### src/rtl/wallace_pkg.sv
// Sizing helpers for the pipelined carry-save compressor tree: operand counts per
// reduction level and the number of levels needed to reach a sum/carry pair.
package wallace_pkg;

    localparam int MIN_PP = 3;
    localparam int MAX_PP = 16;

    // Operands left after lvl levels of 3:2 reduction starting from n.
    function automatic int csa_count(input int n, input int lvl);
        int c;
        c = n;
        for (int i = 0; i < lvl; i++) begin
            if (c > 2) c = 2 * (c / 3) + (c % 3);
        end
        return c;
    endfunction

    function automatic int csa_levels(input int n);
        int c;
        int l;
        c = n;
        l = 0;
        while (c > 2) begin
            c = 2 * (c / 3) + (c % 3);
            l++;
        end
        return l;
    endfunction

endpackage

### src/rtl/wallace_ppa_pipe_csa_row.sv
// One combinational 3:2 reduction level: operands are grouped in threes in index
// order, each group yields sum then shifted carry; 1-2 leftovers pass through.
module csa_row
    import wallace_pkg::*;
#(
    parameter int  WIDTH = 32,
    parameter int  N_IN  = 3,
    localparam int N_OUT = csa_count(N_IN, 1)
) (
    input  logic [N_IN*WIDTH-1:0]  opnd,
    output logic [N_OUT*WIDTH-1:0] red
);

    localparam int GROUPS = N_IN / 3;
    localparam int REM    = N_IN % 3;

    for (genvar g = 0; g < GROUPS; g++) begin : g_grp
        logic [WIDTH-1:0] a, b, c, maj;
        assign a   = opnd[(3*g)*WIDTH   +: WIDTH];
        assign b   = opnd[(3*g+1)*WIDTH +: WIDTH];
        assign c   = opnd[(3*g+2)*WIDTH +: WIDTH];
        assign maj = (a & b) | (a & c) | (b & c);
        assign red[(2*g)*WIDTH +: WIDTH]   = a ^ b ^ c;
        // Carry is weighted by one bit; the MSB carry falls off (mod 2^WIDTH).
        assign red[(2*g+1)*WIDTH +: WIDTH] = maj << 1;
    end

    for (genvar r = 0; r < REM; r++) begin : g_pass
        assign red[(2*GROUPS+r)*WIDTH +: WIDTH] = opnd[(3*GROUPS+r)*WIDTH +: WIDTH];
    end

endmodule

### src/rtl/wallace_ppa_pipe.sv
// Pipelined carry-save compressor tree with valid/ready backpressure, one register
// per reduction level. Define WALLACE_CPA_EN to add a final carry-propagate stage.
module wallace_ppa_pipe
    import wallace_pkg::*;
#(
    parameter int  WIDTH  = 32,
    parameter int  NUM_PP = 8,
    localparam int LEVELS = csa_levels(NUM_PP)
) (
    input  logic                    clk,
    input  logic                    rst,
    input  logic                    flush,
    input  logic                    in_valid,
    output logic                    in_ready,
    input  logic [WIDTH*NUM_PP-1:0] pp,
    output logic                    out_valid,
    input  logic                    out_ready,
    output logic [WIDTH-1:0]        out_sum,
    output logic [WIDTH-1:0]        out_carry,
    output logic [WIDTH-1:0]        out_result
);

`ifdef WALLACE_CPA_EN
    localparam int STAGES = LEVELS + 1;
`else
    localparam int STAGES = LEVELS;
`endif

    logic [STAGES-1:0] vld_pipe;
    logic [STAGES-1:0] adv;
    logic [STAGES-1:0] load;
    logic              bub;

    // A stage moves on when the sink takes data or any later stage has a hole;
    // written without a recursive chain so the ready path stays acyclic.
    always_comb begin
        adv = '0;
        bub = 1'b0;
        for (int s = 0; s < STAGES; s++) begin
            bub = out_ready;
            for (int j = s + 1; j < STAGES; j++) bub = bub | !vld_pipe[j];
            adv[s] = vld_pipe[s] & bub;
        end
    end

    assign in_ready = !flush && (!vld_pipe[0] || adv[0]);

    always_comb begin
        load    = '0;
        load[0] = in_valid & in_ready;
        for (int s = 1; s < STAGES; s++) load[s] = adv[s-1];
    end

    always_ff @(posedge clk or posedge rst) begin
        if (rst)        vld_pipe <= '0;
        else if (flush) vld_pipe <= '0;
        else            vld_pipe <= load | (vld_pipe & ~adv);
    end

    for (genvar l = 0; l < LEVELS; l++) begin : g_lvl
        localparam int N_IN  = csa_count(NUM_PP, l);
        localparam int N_OUT = csa_count(NUM_PP, l + 1);
        logic [N_IN*WIDTH-1:0]  d;
        logic [N_OUT*WIDTH-1:0] r;
        logic [N_OUT*WIDTH-1:0] q;

        if (l == 0) begin : g_src
            assign d = pp;
        end else begin : g_src
            assign d = g_lvl[l-1].q;
        end

        csa_row #(.WIDTH(WIDTH), .N_IN(N_IN)) u_row (
            .opnd (d),
            .red  (r)
        );

        always_ff @(posedge clk or posedge rst) begin
            if (rst)          q <= '0;
            else if (load[l]) q <= r;
        end
    end

    logic [WIDTH-1:0] fin_sum;
    logic [WIDTH-1:0] fin_carry;
    assign fin_sum   = g_lvl[LEVELS-1].q[WIDTH-1:0];
    assign fin_carry = g_lvl[LEVELS-1].q[2*WIDTH-1:WIDTH];

`ifdef WALLACE_CPA_EN
    logic [WIDTH-1:0] cpa_sum, cpa_carry, cpa_res;

    // Redundant pair is re-registered alongside the adder so all three outputs align.
    always_ff @(posedge clk or posedge rst) begin
        if (rst) begin
            cpa_sum   <= '0;
            cpa_carry <= '0;
            cpa_res   <= '0;
        end else if (load[LEVELS]) begin
            cpa_sum   <= fin_sum;
            cpa_carry <= fin_carry;
            cpa_res   <= fin_sum + fin_carry;
        end
    end

    assign out_sum    = cpa_sum;
    assign out_carry  = cpa_carry;
    assign out_result = cpa_res;
`else
    assign out_sum    = fin_sum;
    assign out_carry  = fin_carry;
    assign out_result = '0;
`endif

    assign out_valid = vld_pipe[STAGES-1];

endmodule

### config.mk
export PLATFORM = ihp-sg13g2
export DESIGN_NAME = wallace_ppa_pipe
export DESIGN_NICKNAME = d
export VERILOG_FILES = /design/src/rtl/wallace_pkg.sv /design/src/rtl/wallace_ppa_pipe_csa_row.sv /design/src/rtl/wallace_ppa_pipe.sv
export SDC_FILE = /design/constraint.sdc
export NUM_CORES = 1
export LEC_CHECK = 0
export BUFFER_PORTS_ARGS = -buffer_cell sg13g2_buf_2
export CAP_MARGIN = 10
export CORE_ASPECT_RATIO = 0.8
export CORE_UTILIZATION = 30
export CTS_BUF_LIST = sg13g2_buf_8
export DETAILED_ROUTE_END_ITERATION = 8
export MAX_ROUTING_LAYER = Metal4
export PLACE_DENSITY = 0.55
export SLEW_MARGIN = 20
export SYNTH_ARGS = -nofsm -noshare
export SYNTH_HDL_FRONTEND = slang
export SYNTH_SLANG_ARGS = --single-unit
### constraint.sdc
create_clock -name clk -period 8.7 [get_ports clk]
set_input_delay 0.87 -clock clk [delete_from_list [all_inputs] [get_ports clk]]
set_output_delay 0.87 -clock clk [all_outputs]
set_load 0.03 [all_outputs]
==> results.cfg, run 1 <==
[run_status]
run_status = finished, violations left
violations = max-fanout violations

[synth]
synth.yosys.seq_area_share = 0.527
synth_top_cell_area_share = 0.527
postSynthRegisterBits = 476
synthesis.instances = 2294
largest_cells_by_area_after_synthesis = dfrbpq_1, mux2_1, xnor2_1
syn_area_um2 = 44300
ys_warn_count = 1
synthDistinctLibCells = 21
syn_avg_cell_area_um2 = 19.3
synthDominantAreaCellType = dfrbpq_1

[sta]
achievable-frequency_mhz = 362
grt_setup_unrepaired = false
fin_crit_sh = 0.317
setup_tns_ns = 0
max_slew_margin = 0.872
fanout_violations = 1
worst_slew_pin_slew_ns = 0.320
clock_skew_ns = 0.0620
timing_max_transition_violations_final = 0
report.final.setup_viol = 0
timing_hold_violations_final = 0
finalWorstPathRequiredPeriod_ns = 2.76

[cells_and_area]
most_common_library_cell_in_the_layout_ignoring_fill_and_taps = dfrbpq_1
diodes = 0
final_net_count = 2914
area_growth_syn_to_layout_pct = 7.81
layout_common_cells = dfrbpq_1, buf_2, xnor2_1
storage_element_area_um2 = 23300
final.fill_count = 9379
design_area_um2 = 47700
post_route_cells_drive_above_1_share = 0.155
multi_input_comb_area_um2 = 17800

[placement]
place.gp.congestion = 0.664
post_dp_cell_area_um2 = 45800
detailedPlacementHpwl_um = 62500
buffer_ports.inserted = 324

[power]
vdd.ir_drop.worst_uv = 2560
leakage_uw = 6.40
power.density_cell_area_nw_per_um2 = 141

[drt]
finalWirelength_um = 77700
remaining_drc_errors = 0
vias = 15849
drt_first_pass_iters = 6
detail_route.vias_per_cell = 5.96
drt-initial-drc-count = 552
ant_nets = 0
post_drt_wl_per_cell_um = 29.2

[clock_tree]
clock_latency_ns = 0.41
cts_buffer_depth = 3
cts_root_buffer = buf_8
postCtsSetupBuffers = 0
clk_transition_reported_paths_ns = 0.03
cts_num_sinks = 476
cts.repair.resized = 0
cts.htree.levels = 4
cts-hold-fix-buffers = 0
cts_buffers = 78
cts_tree = built

[setup_path]
endpoint_kind = async pin
worst-setup-path-type = in2async
worstSetupStartpointType = input pin
crit_required_ns = 8.88
critPathArrivalTime_ns = 2.94
timing.reg2reg.worst_path_depth = 10
timing.critical_path.fanout_max = 8

[floorplanning]
die-area_um2 = 176000
die_w_um = 465
start_util = 0.303
ioPinCount = 359
floorplan.core_area_um2 = 146000
rows = 90
num_tap_cells = 0
floorplan_die_height_um = 379

[grt]
grt_max_degree = 17
gr-total-overflow = 0
grt_antenna_before_repair = 0
gr-usage-metal2 = 0.131
grt_pass1_vias = 17458
aggregate_global_route_resource_usage = 0.0781
use_metal4 = 0
wire_length_of_the_first_global_routing_pass_um = 120000
grt_use_metal3 = 0.0985
grt_most_used_layer = Metal2

[job]
timing.max_cap.violations = 0

[worst_hold_path]
hold-path-cell-count = 2
hp-class = reg2reg
## cells by family (layout without fill, tap and decap cells)
group	Yosys count	count (layout)	synth area share
AOI/OAI and AO/OA	438	438	0.0997
xor gates and xnor gates	379	379	0.124
buffers and inverters	272	605	0.0702
DFF	476	476	0.527
muxes	222	222	0.0910
other	1	34	0.000164
and+or+nand+nor	506	506	0.0881
## sequential cells by signal, summed over array words and instances (netlist names)
name,cells
g_lvl.q,472
vld_pipe,4
## critical path, stage by stage
cell and delay [ns]:
buf_2 0.06, inv_2 0.08, buf_1 0.24, buf_1 0.23, buf_1 0.22, buf_1 0.24
buf_1 0.19, buf_1 0.23, buf_1 0.19, buf_1 0.16, buf_1 0.22
## worst paths after layout
path,start,to,slack [ns]
hold / removal,g_lvl[0].q[160],g_lvl[1].q[97],0.28
setup / recovery,rst,g_lvl[0].q[124],5.94
setup reg to reg,vld_pipe[3],g_lvl[0].q[157],6.35
hold reg to reg,g_lvl[0].q[160],g_lvl[1].q[97],0.28
max in group clk,out_ready,g_lvl[0].q[157],5.99
min in group asynchronous,rst,g_lvl[3].q[11],0.73
## through the flow
step / total power (uW) / util / hold slack [ns] / std cells / setup slack (ns)
finish: 6720 / 0.327 / 0.278 / 2660 / 5.94
global route: 7050 / 0.327 / 0.0972 / 2660 / 5.79
CTS: 6780 / 0.327 / 0.291 / 2660 / 5.94
detailed placement: 5510 / 0.313 / 0.281 / 2573 / 5.50
global placement: 5480 / 0.313 / 0.271 / 2573 / 5.58
floorplan: 5210 / - / 0.262 / 2327 / 3.60
## metal layers
layer,wire length [um],part of all wire
Metal2,41200,0.53
Metal3,36200,0.47
Metal4,269,0.0035
Metal5,0,0
## power breakdown
group | internal, uW | switching (uW) | total, uW
clock | 704 | 555 | 1260
combinational | 654 | 603 | 1260
sequential | 3810 | 396 | 4200
total | 5160 | 1550 | 6720
## synthesized netlist by cell type
cell type	instances
xnor2_1	255
a21oi_2	1
nor3_1	120
o21ai_1	131
tielo	1
nor2_2	1
xor2_1	124
buf_4	21
inv_1	3
a21o_1	120
buf_2	23
buf_8	16
a21oi_1	186
buf_1	191
nand2b_1	2
nor2_1	247
nand3b_1	1
mux2_1	222
dfrbpq_1	476
buf_16	18
nand2_1	135
## final cells by class
cell class,count,share of cell area
clock buffer,83,0.0410
sequential,476,0.488
multi-input combinational,1545,0.374
tie,34,0.00517
inverter,3,0.000380
timing repair buffer,515,0.0906
clock inverter,4,0.000532
No activity file was read; power rests on OpenSTA's default activity.
==> run 2: changes to the inputs <==
Settings changed: ABC_AREA set to 1, PLACE_DENSITY 0.55 to 0.53.
Clock period 8.7 ns to 2.6 ns, I/O delays scaled along.
==> run 2 against run 1 <==
Compared with the run above: the flow still finishes with violations (max-fanout violations); die area grew 4.4%; power rose to 3.2 times the previous value; worst hold slack worse by 0.20 ns; register-to-register slack got worse by 5.4 ns; clock power rose to 3.3 times the previous value; critical path type is now in2out; highest routed layer unchanged.
==> results.cfg, run 2 <==
[setup_path]
regToRegEndpoint = g_lvl[2].q[48]
timing.critical_path.fanout_max = 7
crit_required_ns = 2.34
worst-setup-path-type = in2out
worstSetupStartpointType = input pin
setup.reg_to_reg.worst_slack_ns = 0.97
timing.rr.start = vld_pipe[3]
endpoint_kind = output port
critPathArrivalTime_ns = 1.65
worst_setup_path_start = flush
timing.reg2reg.worst_path_depth = 8

[floorplanning]
die_w_um = 475
rows = 92
floorplan.core_area_um2 = 153000
num_tap_cells = 0
start_util = 0.304
die-area_um2 = 184000
floorplan_die_height_um = 387
ioPinCount = 359

[synth]
postSynthRegisterBits = 476
synth_top_cell_area_share = 0.503
synthDistinctLibCells = 25
netlist_top_cells_count = nand2_1, dfrbpq_1, o21ai_1, xnor2_1, inv_1
synth.yosys.seq_area_share = 0.503
synth_most_common_cell = nand2_1
ys_warn_count = 1
synthDominantAreaCellType = dfrbpq_1
synth_top_flop_cell = dfrbpq_1
syn_area_um2 = 46400
syn_avg_cell_area_um2 = 15.9
largest_cells_by_area_after_synthesis = dfrbpq_1, nand2_1, xnor2_1
synthesis.instances = 2919

[cells_and_area]
regMostFlops = g_lvl.q
layout_common_cells = nand2_1, dfrbpq_1, buf_2
largest_register_ffs = 472
final_net_count = 3748
design_area_um2 = 51400
final.fill_count = 10050
most_common_library_cell_in_the_layout_ignoring_fill_and_taps = nand2_1
post_route_cells_drive_above_1_share = 0.183
largestRegisters = g_lvl.q: 472 flops, vld_pipe: 4 flops
area_growth_syn_to_layout_pct = 10.8

[drt]
remaining_drc_errors = 0
post_drt_wl_per_cell_um = 29.0
drt-initial-drc-count = 768
finalWirelength_um = 101000
drt_first_pass_iters = 5
vias = 19840
detail_route.vias_per_cell = 5.68
ant_nets = 0

[power]
leakage_uw = 6.57
vdd.ir_drop.worst_uv = 19000
power.density_cell_area_nw_per_um2 = 418
power_uw = 21500

[run_status]
run_status = finished, violations left
violations = max-fanout violations

[clock_tree]
cts_tree = built
cts_num_sinks = 476
clk_transition_reported_paths_ns = 0.03
clock_latency_ns = 0.37
cts_root_buffer = buf_8
postCtsSetupBuffers = 0
cts.repair.resized = 0
cts-hold-fix-buffers = 0
cts_buffers = 77
cts.htree.levels = 4
cts_buffer_depth = 3

[sta]
achievable-frequency_mhz = 524
final.hold.worst_slack_ns = 0.0775
grt_setup_unrepaired = false
report.final.setup_viol = 0
setup_tns_ns = 0
fanout_violations = 1
fin_crit_sh = 0.734
timing_hold_violations_final = 0
timing_max_transition_violations_final = 0
finalWorstPathRequiredPeriod_ns = 1.91
worst_slew_pin_slew_ns = 0.623
clock_skew_ns = 0.00723
max_slew_margin = 0.752

[grt]
aggregate_global_route_resource_usage = 0.0975
gr-total-overflow = 0
wire_length_of_the_first_global_routing_pass_um = 149000
grt_max_degree = 17
grt_antenna_before_repair = 1
grt_pass1_vias = 21648

[worst_hold_path]
hp-class = in2reg
min_delay_worst_endpoint = g_lvl[0].q[159]
hold-path-cell-count = 3
worstHoldStart = pp[223]

[placement]
detailedPlacementHpwl_um = 84000
place.gp.congestion = 0.669
post_dp_cell_area_um2 = 49400
buffer_ports.inserted = 324

[job]
timing.max_cap.violations = 0
==> run 2: through the flow <==
stage	instances	util	setup WS (ns)
after floorplan	2952	-	0.0867
after global placement	3404	0.323	0.902
after detailed placement	3405	0.324	0.862
after CTS	3487	0.336	0.712
after global routing	3491	0.336	0.599
final	3491	0.336	0.691
==> run 2: report_power, final <==
group | internal, uW | switching, uW
Combinational | 1790 | 2480
Clock | 2300 | 1880
Sequential | 12200 | 843
==> run 2: final cells by class <==
cell class              count  area, um^2  area share
flip-flops and latches    476       23300       0.454
multi-input cells        2044       19300       0.376
repair buffers            633        5370       0.105
clock buffers              81        1910      0.0372
inverters                 221        1220      0.0237
tie cells                  34         247     0.00480
clock inverters             1        10.9    0.000212
diodes                      1        5.44    0.000106
==> run 2: worst max path at each step <==
stage	cells past startpoint	slack (ns)	to
global route	5	0.60	in_ready
floorplan	1	0.09	g_lvl[0].q[0]
finish	5	0.69	in_ready
global placement	10	0.90	g_lvl[2].q[49]
detailed placement	10	0.86	g_lvl[2].q[48]
CTS	5	0.71	in_ready
==> run 2: critical path, cell delays in order <==
cell and delay (ns):
dlygate4sd3_1 0.38, buf_2 0.12, nor2_1 0.48, buf_1 0.25, buf_2 0.16
==> run 2: kinds of logic after synthesis <==
| family | Yosys count | share of synthesized area |
|---|---|---|
| xor gates and xnor gates | 287 | 0.0898 |
| buffers and inverters | 398 | 0.0808 |
| DFF | 476 | 0.503 |
| other | 1 | 0.000156 |
| AOI/OAI and AO/OA | 468 | 0.0915 |
| muxes | 1 | 0.000391 |
| and+or+nand+nor | 1288 | 0.235 |
==> run 2: routing by layer <==
| layer | wire (um) | up-vias | GRT usage |
|---|---|---|---|
| Metal1 | - | 10861 | - |
| Metal2 | 45000 | 8853 | 0.136 |
| Metal3 | 55100 | 126 | 0.144 |
| Metal4 | 1220 | 0 | 0.00167 |
| Metal5 | 0 | - | - |
==> run 3: changes to the inputs <==
Settings changed: PLACE_DENSITY 0.53 to 0.55.
Clock period 2.6 ns to 1.6 ns, I/O delays scaled along.
==> run 3 against run 2 <==
Compared with the run above: the run still ends with max-fanout violations unresolved; core utilization grew 1.3 points; worst hold slack got worse by 0.037 ns; combinational power up 68%; worst setup slack worse by 0.64 ns; non-clock buffer count up 113; clock power up 64%; first-iteration DRC count down 12%; register-to-register slack got worse by 0.87 ns; global-route usage increased by 0.16 points; flip-flop and latch count is the same; clock skew up 0.0048 ns; critical path type is now in2reg; critical endpoint is now g_lvl[2].q[78]; largest power group unchanged; highest routed layer unchanged.
==> results.cfg, run 3 (synthesis results as in run 2) <==
[setup_path]
crit_required_ns = 1.85
timing.critical_path.fanout_max = 8
worst-setup-path-type = in2reg
worstSetupStartpointType = input pin
critPathArrivalTime_ns = 1.79
setup.reg_to_reg.worst_slack_ns = 0.10
endpoint_kind = register
timing.reg2reg.worst_path_depth = 12

[cells_and_area]
area_growth_syn_to_layout_pct = 14.9
regMostFlops = g_lvl.q
largest_register_ffs = 472
final.fill_count = 9865
storage_element_area_um2 = 23300
multi_input_comb_area_um2 = 19300
post_route_cells_drive_above_1_share = 0.200
final_net_count = 3861
largestRegisters = g_lvl.q: 472 flops, vld_pipe: 4 flops
final_core_utilization = 0.349
layout_common_cells = nand2_1, dfrbpq_1, buf_2
most_common_library_cell_in_the_layout_ignoring_fill_and_taps = nand2_1

[run_status]
run_status = finished, violations left
violations = max-fanout violations

[sta]
achievable-frequency_mhz = 647
timing_max_transition_violations_final = 0
report.final.setup_viol = 0
worst_slew_pin_slew_ns = 0.253
clock_skew_ns = 0.0120
finalWorstPathRequiredPeriod_ns = 1.55
final.hold.worst_slack_ns = 0.0409
timing_hold_violations_final = 0
fin_crit_sh = 0.966
fanout_violations = 1
max_slew_margin = 0.899

[job]
timing.max_cap.violations = 0

[drt]
drt-initial-drc-count = 675
vias = 20460
post_drt_wl_per_cell_um = 28.6
ant_nets = 0
uppermost_layer_routed = Metal4
drt_first_pass_iters = 5
metal3RoutedLength_um = 55800
detail_route.wirelength.metal2_um = 45900
metal4WireLength_um = 1450
detail_route.vias_per_cell = 5.68
remaining_drc_errors = 0
finalWirelength_um = 103000

[clock_tree]
cts.htree.levels = 4
cts_tree = built
cts_num_sinks = 476
clock_latency_ns = 0.38
clk_transition_reported_paths_ns = 0.03
cts_buffer_depth = 3
cts_root_buffer = buf_8
cts_buffers = 77

[floorplanning]
floorplan_die_height_um = 387
start_util = 0.304
num_tap_cells = 0
ioPinCount = 359
rows = 92
die_w_um = 475
die-area_um2 = 184000
floorplan.core_area_um2 = 153000

[worst_hold_path]
hp-class = in2reg
hold-path-cell-count = 4

[placement]
place.gp.congestion = 0.674
buffer_ports.inserted = 324
detailedPlacementHpwl_um = 84400

[power]
power.density_cell_area_nw_per_um2 = 660
leakage_uw = 6.50
vdd.ir_drop.worst_uv = 23000
power_uw = 35200

[grt]
gr-total-overflow = 0
grt_antenna_before_repair = 2
grt_max_degree = 17
wire_length_of_the_first_global_routing_pass_um = 152000
grt_pass1_vias = 22025
aggregate_global_route_resource_usage = 0.0991
run 3: metrics by stage:
step                      area, um^2  std cells  worst slack (ns)  setup TNS (ns)
final                          53300       3605            0.0537               0
after global routing           53300       3605          -0.00343        -0.00343
after CTS                      53200       3601           0.00197               0
after detailed placement       50100       3446             0.224               0
after global placement         50100       3445             0.285               0
after floorplan                46600       2952             0.184               0
run 3: layer usage:
| layer | track usage | vias up |
|---|---|---|
| Metal5 | - | - |
| Metal4 | 0.00156 | 0 |
| Metal3 | 0.145 | 174 |
| Metal2 | 0.140 | 9179 |
| Metal1 | - | 11107 |
run 3: worst max-delay path, stage by stage:
cell and delay [ns]:
dlygate4sd3_1 0.36, buf_2 0.09, inv_1 0.04, nand3_1 0.12, buf_1 0.10, buf_1 0.07, buf_1 0.07, buf_1 0.06
buf_1 0.08, nand2_2 0.08, buf_4 0.16, buf_2 0.14, buf_1 0.16, nor2_1 0.06, a21oi_1 0.06
run 3: final cells by class:
class                   instances  area share
clock inverters                 1    0.000102
inverters                     221      0.0230
repair buffers                746       0.136
multi-input cells            2044       0.363
clock buffers                  82      0.0363
tie cells                      34     0.00463
flip-flops and latches        476       0.437
diodes                          1    0.000102
run 3: worst paths after layout:
kind                                   end            start
max in group asynchronous   g_lvl[0].q[51]              rst
min in group asynchronous   g_lvl[0].q[74]              rst
setup reg to reg            g_lvl[2].q[78]      vld_pipe[3]
setup / recovery            g_lvl[2].q[78]        out_ready
hold / removal              g_lvl[0].q[30]           pp[62]
hold reg to reg            g_lvl[1].q[108]  g_lvl[1].q[108]
run 3: repair_timing:
item                                    CTS  global route
pin swaps                                 2             2
hold buffers                             68             2
setup buffers                             4             1
endpoints found under the hold margin    69             2
endpoints found under the setup margin    1            31
resized for setup                         3            13
run 3: power breakdown:
group / internal [uW] / total, uW / switching, uW
Sequential: 19800 / 21100 / 1360
Clock: 3770 / 6890 / 3110
Combinational: 3060 / 7180 / 4120
Total: 26600 / 35200 / 8590
